--- src/rtl/set_event_pkg.sv ---
// Shared types for the set_event command block: command mode encodings,
// controller states and the slot-select width helper.
package set_event_pkg;

  typedef enum logic [1:0] {
    MODE_SET     = 2'b00,
    MODE_PULSE   = 2'b01,
    MODE_DELAYED = 2'b10,
    MODE_RSVD    = 2'b11
  } set_mode_e;

  typedef enum logic [1:0] {
    ST_IDLE  = 2'b00,
    ST_DELAY = 2'b01,
    ST_PULSE = 2'b10
  } state_e;

  // Select width never collapses to zero bits, even for a single slot.
  function automatic int sel_width(input int size);
    return (size > 1) ? $clog2(size) : 1;
  endfunction

endpackage

--- src/rtl/set_event_timer.sv ---
// Loadable down-counter for the PULSE / DELAYED_SET hold time. It saturates at
// zero and flags both zero and the final remaining cycle.
module set_event_timer #(
  parameter int TIMER_WIDTH = 32
) (
  input  logic                   clk,
  input  logic                   rst,
  input  logic                   load,
  input  logic [TIMER_WIDTH-1:0] load_val,
  input  logic                   dec_en,
  output logic [TIMER_WIDTH-1:0] count,
  output logic                   zero,
  output logic                   last
);

  logic [TIMER_WIDTH-1:0] count_reg;

  always_ff @(posedge clk) begin
    if (rst) begin
      count_reg <= '0;
    end else if (load) begin
      count_reg <= load_val;
    end else if (dec_en && (count_reg != '0)) begin
      count_reg <= count_reg - 1'b1;
    end
  end

  assign count = count_reg;
  assign zero  = (count_reg == '0);
  assign last  = (count_reg == {{(TIMER_WIDTH-1){1'b0}}, 1'b1});

endmodule

--- src/rtl/set_event.sv ---
// Command-driven slot driver: SET writes a slot immediately, PULSE drives a
// value for D cycles then restores, DELAYED_SET writes after D cycles.
module set_event
  import set_event_pkg::*;
#(
  parameter int                   SET_SIZE    = 5,
  parameter int                   SET_WIDTH   = 1,
  parameter int                   TIMER_WIDTH = 32,
  parameter logic [SET_WIDTH-1:0] SET_INIT    = '0
) (
  input  logic                              clk,
  input  logic                              rst,
  input  logic                              i_en_set,
  input  logic [sel_width(SET_SIZE)-1:0]    i_set_sel,
  input  logic [1:0]                        i_set_mode,
  input  logic [SET_WIDTH-1:0]              i_set_val,
  input  logic [TIMER_WIDTH-1:0]            i_duration,
  output logic [SET_SIZE*SET_WIDTH-1:0]     o_set_signals,
  output logic                              o_busy,
  output logic                              o_set_done,
  output logic                              o_set_err
);

  localparam int SEL_W = sel_width(SET_SIZE);

  state_e                 state_reg, state_next;
  logic [SET_WIDTH-1:0]   slots_reg [SET_SIZE];
  logic [SET_WIDTH-1:0]   slots_next [SET_SIZE];
  logic [SET_WIDTH-1:0]   val_reg, val_next;
  logic [SEL_W-1:0]       sel_reg, sel_next;
  logic                   done_reg, done_next;
  logic                   err_reg, err_next;

  logic                   timer_load;
  logic                   timer_dec;
  logic [TIMER_WIDTH-1:0] timer_load_val;
  logic [TIMER_WIDTH-1:0] timer_count;
  logic                   timer_zero;
  logic                   timer_last;
  logic                   cmd_ok;
  logic                   finishing;

  set_event_timer #(
    .TIMER_WIDTH(TIMER_WIDTH)
  ) u_timer (
    .clk     (clk),
    .rst     (rst),
    .load    (timer_load),
    .load_val(timer_load_val),
    .dec_en  (timer_dec),
    .count   (timer_count),
    .zero    (timer_zero),
    .last    (timer_last)
  );

  // A zero duration behaves as one cycle.
  assign timer_load_val = (i_duration == '0) ? {{(TIMER_WIDTH-1){1'b0}}, 1'b1} : i_duration;
  assign cmd_ok         = i_en_set && (int'(i_set_sel) < SET_SIZE)
                          && (set_mode_e'(i_set_mode) != MODE_RSVD);
  // The zero term is a safety net; in normal operation completion is on the last count.
  assign finishing      = (state_reg != ST_IDLE) && (timer_last || timer_zero);

  always_comb begin
    state_next = state_reg;
    slots_next = slots_reg;
    val_next   = val_reg;
    sel_next   = sel_reg;
    done_next  = 1'b0;
    err_next   = 1'b0;
    timer_load = 1'b0;
    timer_dec  = 1'b0;

    case (state_reg)
      ST_IDLE: begin
        if (cmd_ok) begin
          case (set_mode_e'(i_set_mode))
            MODE_SET: begin
              slots_next[i_set_sel] = i_set_val;
              done_next             = 1'b1;
            end
            MODE_PULSE: begin
              // val_reg holds the value to restore when the pulse ends.
              val_next              = slots_reg[i_set_sel];
              sel_next              = i_set_sel;
              slots_next[i_set_sel] = i_set_val;
              timer_load            = 1'b1;
              state_next            = ST_PULSE;
            end
            MODE_DELAYED: begin
              val_next   = i_set_val;
              sel_next   = i_set_sel;
              timer_load = 1'b1;
              state_next = ST_DELAY;
            end
            default: ;
          endcase
        end else if (i_en_set) begin
          err_next = 1'b1;
        end
      end

      ST_PULSE, ST_DELAY: begin
        timer_dec = 1'b1;
        if (finishing) begin
          slots_next[sel_reg] = val_reg;
          done_next           = 1'b1;
          state_next          = ST_IDLE;
        end else if (i_en_set) begin
          err_next = 1'b1;
        end
        // A strobe landing on the completion cycle is dropped silently so
        // that done and err never coincide.
      end

      default: state_next = ST_IDLE;
    endcase
  end

  always_ff @(posedge clk) begin
    if (rst) begin
      state_reg <= ST_IDLE;
      for (int k = 0; k < SET_SIZE; k++) begin
        slots_reg[k] <= SET_INIT;
      end
      val_reg  <= '0;
      sel_reg  <= '0;
      done_reg <= 1'b0;
      err_reg  <= 1'b0;
    end else begin
      state_reg <= state_next;
      slots_reg <= slots_next;
      val_reg   <= val_next;
      sel_reg   <= sel_next;
      done_reg  <= done_next;
      err_reg   <= err_next;
    end
  end

  generate
    for (genvar gi = 0; gi < SET_SIZE; gi++) begin : g_pack
      assign o_set_signals[gi*SET_WIDTH +: SET_WIDTH] = slots_reg[gi];
    end
  endgenerate

  assign o_busy     = (state_reg != ST_IDLE);
  assign o_set_done = done_reg;
  assign o_set_err  = err_reg;

endmodule

--- config.mk ---
export PLATFORM = ihp-sg13g2
export DESIGN_NAME = set_event
export DESIGN_NICKNAME = d
export VERILOG_FILES = /design/src/rtl/set_event_pkg.sv /design/src/rtl/set_event_timer.sv /design/src/rtl/set_event.sv
export SDC_FILE = /design/constraint.sdc
export NUM_CORES = 1
export LEC_CHECK = 0
export BUFFER_PORTS_ARGS = -buffer_cell sg13g2_buf_2
export CORE_MARGIN = 20
export CORE_UTILIZATION = 30
export CTS_CLUSTER_DIAMETER = 100
export CTS_CLUSTER_SIZE = 5
export DETAILED_ROUTE_END_ITERATION = 8
export HOLD_SLACK_MARGIN = 0.06
export SLEW_MARGIN = 20
export SYNTH_ARGS = -nofsm -noshare
export SYNTH_HDL_FRONTEND = slang
export SYNTH_SLANG_ARGS = --single-unit
--- constraint.sdc ---
create_clock -name clk -period 4.3 [get_ports clk]
set_input_delay 1.075 -clock clk [delete_from_list [all_inputs] [get_ports clk]]
set_output_delay 1.075 -clock clk [all_outputs]
set_load 0.05 [all_outputs]
; ---- Word-level counts from Yosys, hierarchy flattened
; Cells that the tools add are included.
[totals]
input_bits = 41
wordCells = 85
out_inout_bits = 8
register_bits = 45
[op_classes]
reduce_logical = 23
muxes = 33
eq_ne = 10
n_addsub = 1
order_cmp = 5
bitwise = 2
[op_table]
columns = cell, count
row1 = 32-bit two-way mux, 3
row2 = 32-bit zero test, 2
row3 = "32-bit by 1-bit equality test with 1-bit output, second input constant", 1
row4 = 32-bit nonzero test, 1
row5 = "32-bit by 1-bit subtractor with 32-bit output, second input constant", 1
row6 = 5-bit two-way mux, 3
row7 = 1-bit two-way mux, 14
row8 = 5-bit bitwise mux, 2
row9 = 5-bit one-hot mux with 2 select lines, 1
row10 = 3-bit AND reduction, 3
row11 = "4-bit >= comparator, second input constant", 2
row12 = "4-bit by 1-bit less-than comparator with 1-bit output, second input constant", 2
row13 = "2-bit != test, second input constant", 4
row14 = 3-bit inverter with 4-bit output, 2
row15 = 2-bit one-hot mux with 2 select lines, 2
row16 = 2-bit nonzero test, 4
row17 = 1-bit demux with 3-bit select, 2
row18 = 1-bit logical AND, 6
row19 = 1-bit one-hot mux with 2 select lines, 3
row20 = 2-bit OR reduction, 3
row21 = "2-bit by 1-bit equality test with 1-bit output, second input constant", 2
row22 = "2-bit equality test, second input constant", 2
row23 = 2-bit zero test, 2
row24 = 2-bit two-way mux, 2
row25 = other kinds (5), 5

; ---- Depth between registers and ports, before layout
; Gate-level depths: netlist (run 1).
[logic_depth]
ltp_word = 9
depth_mapped = 8

; ---- Modules after synthesis
; Synthesis (run 1) repeated with hierarchy kept, for this count alone.
[hier_totals]
cells_unflattened = 369
area_unflattened_um2 = 5486.7
[modules_own_cells]
columns = mod, area_per_inst_um2, n_inst, seq_area_each_um2, cells_each
row1 = set_event_timer, 3587.0, 1, 1567.6, 228
row2 = set_event, 1899.6, 1, 636.9, 141

; ---- Worst setup path after synthesis (run 1)
; Ideal clock, no wire load.
[synth_timing]
kind = input -> register
startpoint = in i_set_sel[0]
endpoint = reg slots_reg (netlist bit o_set_signals[1])
path_slack_ns = 2.116
t_arrival_ns = 2.066
cell_stages = 7
required_ns = 4.182
path_cell_list = buf_4 > o21ai_1 > nand3_1 > a21o_1 > a221oi_1 > o21ai_1 > mux2_1
[synth_via]
elab_chain_len = 9
word_cells_on_any_way = 15
[synth_lines]
columns = item, line
row1 = start: declaration, set_event.sv:14  ; input logic [sel_width(SET_SIZE)-1:0] i_set_sel,
row2 = 3-bit inverter with 4-bit output (implied by the code), "set_event.sv:78, set_event.sv:85"
row3 = 4-bit >= comparator (implied by the code) / 4-bit by 1-bit less-than comparator with 1-bit output (equally long branches), "set_event.sv:78, set_event.sv:85"
row4 = 1-bit logical AND (implied by the code), "set_event.sv:78, set_event.sv:85"
row5 = 1-bit two-way mux (implied by the code), "set_event.sv:78, set_event.sv:85"
row6 = 1-bit demux with 3-bit select, "set_event.sv:78, set_event.sv:85"
row7 = 5-bit bitwise mux, "set_event.sv:78, set_event.sv:85"
row8 = 5-bit two-way mux, -
row9 = 5-bit two-way mux, set_event.sv:75  ; if (cmd_ok) begin
row10 = 5-bit one-hot mux with 2 select lines, set_event.sv:73  ; case (state_reg)
row11 = end signal: assignment, set_event.sv:131  ; slots_reg <= slots_next;
row12 = end: declaration, set_event.sv:27  ; logic [SET_WIDTH-1:0] slots_reg [SET_SIZE];
; Several ways; a longest one is shown, not always the timed one. The select of a mux whose other input is x is not followed.
; A chain may end at the register's enable or synchronous reset.

; ---- Final worst setup path (run 1)
[layout_timing]
startpoint = in i_set_sel[1]
endpoint = reg u_timer.count_reg[25] (netlist: u_timer.count[25])
[layout_via]
elab_chain_len = 6
word_cells_on_any_way = 7
[layout_lines]
columns = item, line
row1 = 3-bit less-than comparator *, set_event.sv:58  ; assign cmd_ok = i_en_set && (int'(i_set_sel) < SET_SIZE)
row2 = 1-bit logical AND *, set_event.sv:58
row3 = 1-bit logical AND *, set_event.sv:59  ; && (set_mode_e'(i_set_mode) != MODE_RSVD);
row4 = 1-bit two-way mux *, set_event.sv:75
row5 = 1-bit two-way mux *, set_event.sv:73
row6 = 32-bit two-way mux / 2-bit nonzero test (equally long branches), -
row7 = end signal: assignment, set_event_timer.sv:22  ; count_reg <= load_val;
row8 = end signal: assignment, set_event_timer.sv:24  ; count_reg <= count_reg - 1'b1;
row9 = end: declaration, set_event_timer.sv:16  ; logic [TIMER_WIDTH-1:0] count_reg;
; Every way passes the cells marked *; elsewhere a longest branch is shown, timed or not.

==> results of run 1 <==
## report_power, final
| part | total (mW) | internal [mW] | switching [mW] |
|---|---|---|---|
| Combinational | 0.184 | 0.0703 | 0.114 |
| Clock | 0.174 | 0.0791 | 0.0938 |
| Sequential | 0.624 | 0.604 | 0.0200 |
| Total | 0.982 | 0.754 | 0.228 |
## cells in the mapped netlist
cell type,instances
nand4_1,10
o21ai_1,32
buf_4,1
buf_2,1
mux2_1,6
a21o_1,6
a21oi_1,41
and2_1,7
buf_1,13
nor2_2,2
inv_1,20
and3_1,11
nand3b_1,4
tiehi,1
or3_1,3
nor2_1,23
a22oi_1,8
nand2_1,27
xnor2_1,6
mux4_1,1
nand2b_1,7
nor4_2,3
xor2_1,5
and4_1,4
nor4_1,22
nor3_1,22
nand3_1,13
buf_8,1
dfrbpq_1,45
nor3_2,3
a221oi_1,9
nor2b_1,8
or2_1,4
or4_1,2
## per-stage QoR
stage	cell area (µm²)	util	hold slack (ps)	power [mW]
floorplan	5760	-	278	0.760
global placement	6220	0.360	295	0.809
detailed placement	6220	0.360	303	0.811
CTS	6370	0.369	317	0.986
global route	6370	0.369	347	1.03
finish	6370	0.369	311	0.982
## worst max-delay path by stage
stage                 startpoint                              to  depth (start not counted)
finish              i_set_sel[1]  u_timer.count[25]$_SDFFE_PP0P_                         10
global route        i_set_sel[1]  u_timer.count[25]$_SDFFE_PP0P_                         10
CTS                 i_set_sel[1]  u_timer.count[25]$_SDFFE_PP0P_                         10
detailed placement  i_set_sel[1]  u_timer.count[25]$_SDFFE_PP0P_                         10
global placement    i_set_sel[1]  u_timer.count[25]$_SDFFE_PP0P_                         10
floorplan           i_set_sel[0]   o_set_signals[1]$_SDFFE_PP0P_                          7
## per-layer routing
| metal | GRT usage | share of wire | up-vias | wire [µm] |
|---|---|---|---|---|
| Metal1 | - | - | 1574 | - |
| Metal2 | 0.132 | 0.51 | 1336 | 6080 |
| Metal3 | 0.0875 | 0.46 | 51 | 5530 |
| Metal4 | 0 | 0.024 | 4 | 286 |
| Metal5 | 0 | 0.0048 | - | 57 |
## critical path, delay by kind of cell
kind,cells,cell delay (ps)
buffers and inverters,5,690
AND/OR/NAND/NOR,3,520
AO/OA/AOI/OAI,2,270
## cells in the final DEF, fill, tap and decap left out, types with 9 or more instances in the layout
master,count
buf_2,48
a221oi_1,9
nor2_1,23
dfrbpq_1,45
inv_1,23
nand3_1,13
tiehi,45
a21oi_1,41
and3_1,11
buf_4,9
nor3_1,22
buf_1,23
nand4_1,10
o21ai_1,32
nor4_1,22
nand2_1,27
## kinds of logic after synthesis
group           synth area share
xor+xnor                  0.0293
buf+inv                   0.0460
simple gates               0.315
flops                      0.405
mux                       0.0270
compound gates             0.176
other cells              0.00133
## area by class of cell
class | count | area [µm²]
flip-flops and latches | 45 | 2200
inverters | 20 | 109
repair buffers | 71 | 602
multi-input cells | 289 | 2980
clock inverters | 3 | 16.3
fillers | 1140 | 10900
tie cells | 45 | 327
clock buffers | 9 | 131
==> summary.md, run 1 <==
| Metric | Value |
|---|---|
| Status | complete, no violations |
| Minimum clock period | 2450 ps |
| Synth top area share | 0.405 |
| Post-route clock skew | 5.10 ps |
| Fin. max-slew vios | 0 |
| Hold Vio Cnt, Final | 0 |
| Final period utilization | 0.570 |
| Synthesis-to-layout area growth | 17.0% |
| Root Driver | buf_4 |
| Worst Hold End | val_reg$_SDFFE_PP0P_ |
| Synthesized area | 5440 µm² |
| Synth Register Bits | 45 |
| Clock buffer depth | 2 |
| Worst EP required | 4410 ps |
| Tapcells | 0 |
| Iter 0 DRT Violations | 191 |
| Synth top area cells | dfrbpq_1, a21oi_1, o21ai_1 |
| Yosys warning count | 1 |
| RSZ-0062 raised after global routing | false |
| Pwr Density | 154 nW/µm² |
| # H-tree levels | 3 |
| Post_cts resized | 0 |
| Drt pass-1 iters | 4 |
| Maximum clock rate | 408 MHz |
| Placed cells | 470 |
| Final WL | 12.0 mm |
| R2R Setup Slk | 2400 ps |
| Worst slew pin tran | 471 ps |
| DRC errors left | 0 |
| ANT nets after route | 0 |
| Average size of a mapped cell | 14.7 µm² |
| Setup slack at placement | 1650 ps |
| Max-fanout violation count | 0 |
| Initial antenna violation count | 0 |
| Die Height | 175 µm |
| Vias per std cell | 6.15 |
| Crit-path cells | buf_2 -> o21ai_1 -> nand3_1 -> nand2b_1 -> buf_1 -> buf_1 -> buf_1 -> buf_1 -> o21ai_1 -> nor3_1 |
| Endpoints failing setup | 0 |
| Horiz. Die Dim | 175 µm |
| Crit-path max FO | 8 |
| Vias | 2965 |
| Die Area | 30500 µm² |
| Diode count | 0 |
| Peak VDD IR | 1.83 mV |
| P_leak | 698 nW |
| Core Area | 17300 µm² |
| Distinct cells, synth | 34 |
| Max stage delay cell, worst path | nand2b_1 |
| Worst hold start | val_reg$_SDFFE_PP0P_ |
| Setup bufs post-CTS | 0 |
| # nets final | 522 |
| Detailed Place HPWL | 9.62 mm |
| PortBufs | 48 |
| Vias in the first global route | 3115 |
| R2R depth | 7 |
| TritonCTS clock tree | done |
| Share of layout cells above drive strength 1 | 0.135 |
| Worst setup EP type | register |
| Largest net degree at the start of global routing | 9 |
| Hold Path Cell Cnt | 2 |
| Register area share after synthesis | 0.405 |
| Most common cell on crit path | buf_1 |
| Max reg flops | 32 |
| Final worst slack | 1850 ps |
| CTS Sinks | 45 |
| Worst r2r src | u_timer.count[8]$_SDFFE_PP0P_ |
| Reg-to-Reg End | u_timer.count[5]$_SDFFE_PP0P_ |
| Initial Util | 0.315 |
| Cell row count | 34 |
| Setup Crit Path Kind | in2reg |
| Min-Delay Path Class | reg2reg |
| Clock buffer count from CTS | 9 |
| Area leader, netlist | dfrbpq_1 |
| Crit path DAT | 2560 ps |
| Clk slew on worst S/H paths | 50 ps |
| Gr usage total | 0.0536 |
| CTS hold repair buffers | 0 |
| Finished Layout Cells | 482 |
| Synthesized instance count | 371 |
| GP Congestion | 0.513 |
| Skew-Pair Late Insertion Delay | 230 ps |
| IO Pins | 49 |
| Max-Cap Viols | 0 |
| Final setup TNS | 0 ps |
| CP max stage delay | 250 ps |
| GRT overflow | 0 |
| Startpoint Class | input port |
| Wire per inst | 24.8 µm |
| Normalized max-slew margin | 0.812 |
| First-pass GRT wire length | 19.0 mm |
Note: power is estimated with default switching activity, not from simulation.
==> inputs of run 2 (changes only) <==
ABC_AREA = 1   (was default)
clock period = 2.4 ns   (was 4.3 ns; I/O delays follow)
==> run 2 against run 1 <==
First-iteration DRC count decreased by 1.6%. Critical path type is now reg2reg. Hold slack got worse by 13 ps. Worst setup slack got worse by 1100 ps. Highest routed layer unchanged. Synthesized area decreased by 0.87%. Sequential cell count unchanged. Cell area decreased by 0.97%. Sequential power increased by 81%. Utilization decreased by 0.23 points. Clock skew increased by 1.4 ps. Critical path depth decreased by 1. Die area decreased by 0.67%.
==> summary.md, run 2 <==
| Metric | Value |
|---|---|
| P_leak | 692 nW (-0.91%) |
| Post-synth top cells | nand2_1, dfrbpq_1, inv_1, a21oi_1, nor2_1 |
| TritonCTS clock tree | done |
| Metal2 Usage GRT | 0.137 (+0.00548) |
| ANT nets after route | 0 (unchanged) |
| Initial Util | 0.313 (-0.00161) |
| Diode count | 0 (unchanged) |
| Vias in the first global route | 3108 (-0.22%) |
| Detailed Place HPWL | 9.89 mm (+2.8%) |
| GRT overflow | 0 (unchanged) |
| R2R Setup Slk | 730 ps (-1670 ps) |
| Most frequent cells in the layout | nand2_1, inv_1, buf_2 |
| Hold Vio Cnt, Final | 0 (unchanged) |
| Primary FF master, synth | dfrbpq_1 |
| R2R depth | 9 (+2) |
| Setup Crit Path Kind | reg2reg |
| RSZ-0062 raised after global routing | false |
| Worst hold slack | 298 ps (-13.1 ps) |
| Pwr Density | 294 nW/µm² (+90%) |
| PortBufs | 48 (unchanged) |
| Wire per inst | 23.0 µm (-7.1%) |
| Distinct cells, synth | 28 (-18%) |
| Iter 0 DRT Violations | 188 (-1.6%) |
| Core Area | 17200 µm² (-0.36%) |
| GRT Max-Usage Layer | Metal2 |
| Skew-Pair Late Insertion Delay | 240 ps (about the same) |
| Synth top area cells | dfrbpq_1, nand2_1, a21oi_1 |
| First-pass GRT wire length | 19.2 mm (+0.91%) |
| Synthesized area | 5390 µm² (-0.87%) |
| Clk slew on worst S/H paths | 50 ps (about the same) |
| GP Congestion | 0.498 (-3.0%) |
| Vias | 3064 (+3.3%) |
| Endpoints failing setup | 0 (unchanged) |
| Drt pass-1 iters | 5 (+1) |
| Worst slew pin tran | 267 ps (-203 ps) |
| Horiz. Die Dim | 174 µm (-0.33%) |
| Area leader, netlist | dfrbpq_1 |
| Final setup TNS | 0 ps (unchanged) |
| Initial antenna violation count | 0 (unchanged) |
| Average size of a mapped cell | 13.1 µm² (-11%) |
| Metal3 Use GR | 0.0864 (-0.00113) |
| # nets final | 562 (+7.7%) |
| Placed cells | 510 (+8.5%) |
| Cell row count | 34 (unchanged) |
| Max reg flops | 32 (unchanged) |
| Max-fanout violation count | 0 (unchanged) |
| Commonest non-fill, non-tap cell in the layout | nand2_1 |
| Fin. max-slew vios | 0 (unchanged) |
| Crit-path max FO | 8 (unchanged) |
| Root Driver | buf_4 |
| Placed Area | 6160 µm² (-0.99%) |
| Post_cts resized | 0 (unchanged) |
| Share of layout cells above drive strength 1 | 0.136 (+0.00116) |
| Clock buffer depth | 2 (unchanged) |
| Synthesis-to-layout area growth | 16.9% |
| Worst setup EP type | register |
| Final period utilization | 0.696 |
| CP max stage delay | 290 ps (+40 ps) |
| Normalized max-slew margin | 0.893 (+0.0811) |
| Gr usage total | 0.0545 (+0.000852) |
| Startpoint Class | register |
| Count leader, synth | nand2_1 |
| Die Height | 174 µm (-0.33%) |
| Vias per std cell | 5.87 (-4.6%) |
| Worst EP required | 2520 ps (-1890 ps) |
| Yosys warning count | 1 (unchanged) |
| Largest net degree at the start of global routing | 9 (unchanged) |
| Tapcells | 0 (unchanged) |
| Max stage delay cell, worst path | nand3_1 |
| DRC errors left | 0 (unchanged) |
| Register area share after synthesis | 0.409 (+0.00355) |
| Die Area | 30300 µm² (-0.67%) |
| CTS hold repair buffers | 0 (unchanged) |
| Maximum clock rate | 599 MHz |
| Min-Delay Path Class | reg2reg |
| Status | complete, no violations |
| Metal4 GRT Util | 0 (unchanged) |
| Crit-path cells | nor3_2 -> nand3_1 -> nor2_2 -> nor2_2 -> buf_1 -> buf_1 -> a21oi_1 -> o21ai_1 -> a21oi_1 |
| Synthesized instance count | 413 (+11%) |
| IO Pins | 49 (unchanged) |
| Synth Register Bits | 45 (unchanged) |
| Worst Setup SP | u_timer.count[0]$_SDFFE_PP0P_ |
| CTS Sinks | 45 (unchanged) |
| Max-Cap Viols | 0 (unchanged) |
| Post-route clock skew | 6.50 ps (+1.40 ps) |
| Minimum clock period | 1670 ps |
| Finished Layout Cells | 522 (+8.3%) |
| Clock buffer count from CTS | 9 (unchanged) |
| Setup bufs post-CTS | 0 (unchanged) |
| Worst r2r src | u_timer.count[0]$_SDFFE_PP0P_ |
| Crit path DAT | 1790 ps (-770 ps) |
| Final WL | 12.0 mm (+0.64%) |
| Design area | 6310 µm² (-0.97%) |
| # H-tree levels | 3 (unchanged) |
| Critical Path Sink | u_timer.count[21]$_SDFFE_PP0P_ |
| Reg-to-Reg End | u_timer.count[21]$_SDFFE_PP0P_ |
| Peak VDD IR | 14.1 mV (+670%) |
| Synth top area share | 0.409 (+0.00355) |
-- run 2: cell count changes after synthesis, sizes merged, moves of 6 or more --
| cell | before | now |
|---|---|---|
| nand2 | 27 | 55 |
| nand2b | 7 | 17 |
| inv | 20 | 47 |
| nor2b | 8 | 17 |
| mux2 | 6 | 0 |
| nor4 | 25 | 15 |
| nor2 | 25 | 46 |
| and3 | 11 | 0 |
-- run 2: kinds of logic (layout without fill, tap and decap cells) --
kind of cell | Yosys count | in the layout | share of synthesized area
xor+xnor | 7 | 7 | 0.0188
buf+inv | 64 | 129 | 0.0757
flops | 45 | 45 | 0.409
simple gates | 197 | 197 | 0.316
other cells | 1 | 45 | 0.00135
compound gates | 99 | 99 | 0.179
-- run 2: layer usage --
metal	share of wire	wire length, µm
Metal2	0.53	6390
Metal3	0.44	5320
Metal4	0.026	312
Metal5	0.00083	10
-- run 2: final cells by class --
class | instances | area [µm²]
clock buffer | 9 | 131
clock inverter | 3 | 16.3
fill | 1169 | 10900
inverter | 47 | 259
multi-input combinational | 303 | 2770
sequential | 45 | 2200
tie | 45 | 327
timing repair buffer | 70 | 595
-- run 2: report_power, final --
part	internal (mW)	switching (mW)	total, mW
clock	0.142	0.180	0.322
combinational	0.148	0.249	0.398
sequential	1.10	0.0341	1.13
-- run 2: how the worst min path moves through the flow --
stage,start,to,slack (ps),depth (start not counted)
2_1_floorplan,u_timer.count[29]$_SDFFE_PP0P_,u_timer.count[29]$_SDFFE_PP0P_,260,2
3_3_place_gp,u_timer.count[29]$_SDFFE_PP0P_,u_timer.count[29]$_SDFFE_PP0P_,280,2
3_5_place_dp,u_timer.count[29]$_SDFFE_PP0P_,u_timer.count[29]$_SDFFE_PP0P_,290,2
4_1_cts,u_timer.count[29]$_SDFFE_PP0P_,u_timer.count[29]$_SDFFE_PP0P_,300,2
5_1_grt,u_timer.count[29]$_SDFFE_PP0P_,u_timer.count[29]$_SDFFE_PP0P_,320,2
6_report,u_timer.count[29]$_SDFFE_PP0P_,u_timer.count[29]$_SDFFE_PP0P_,300,2
-- run 2: per-stage QoR --
stage	utilization	power (mW)	setup WS [ps]
final	0.366	1.85	730
after global routing	0.366	1.95	573
after CTS	0.366	1.86	715
after detailed placement	0.358	1.54	501
after global placement	0.358	1.53	588
after floorplan	-	1.43	821
-- run 2: critical path: cells and delay by family, from the launching register on --
family                 cells  cell delay [ps]
AO/OA/AOI/OAI              3              320
AND/OR/NAND/NOR            4              680
flip-flops                 1              220
buffers and inverters      2              320
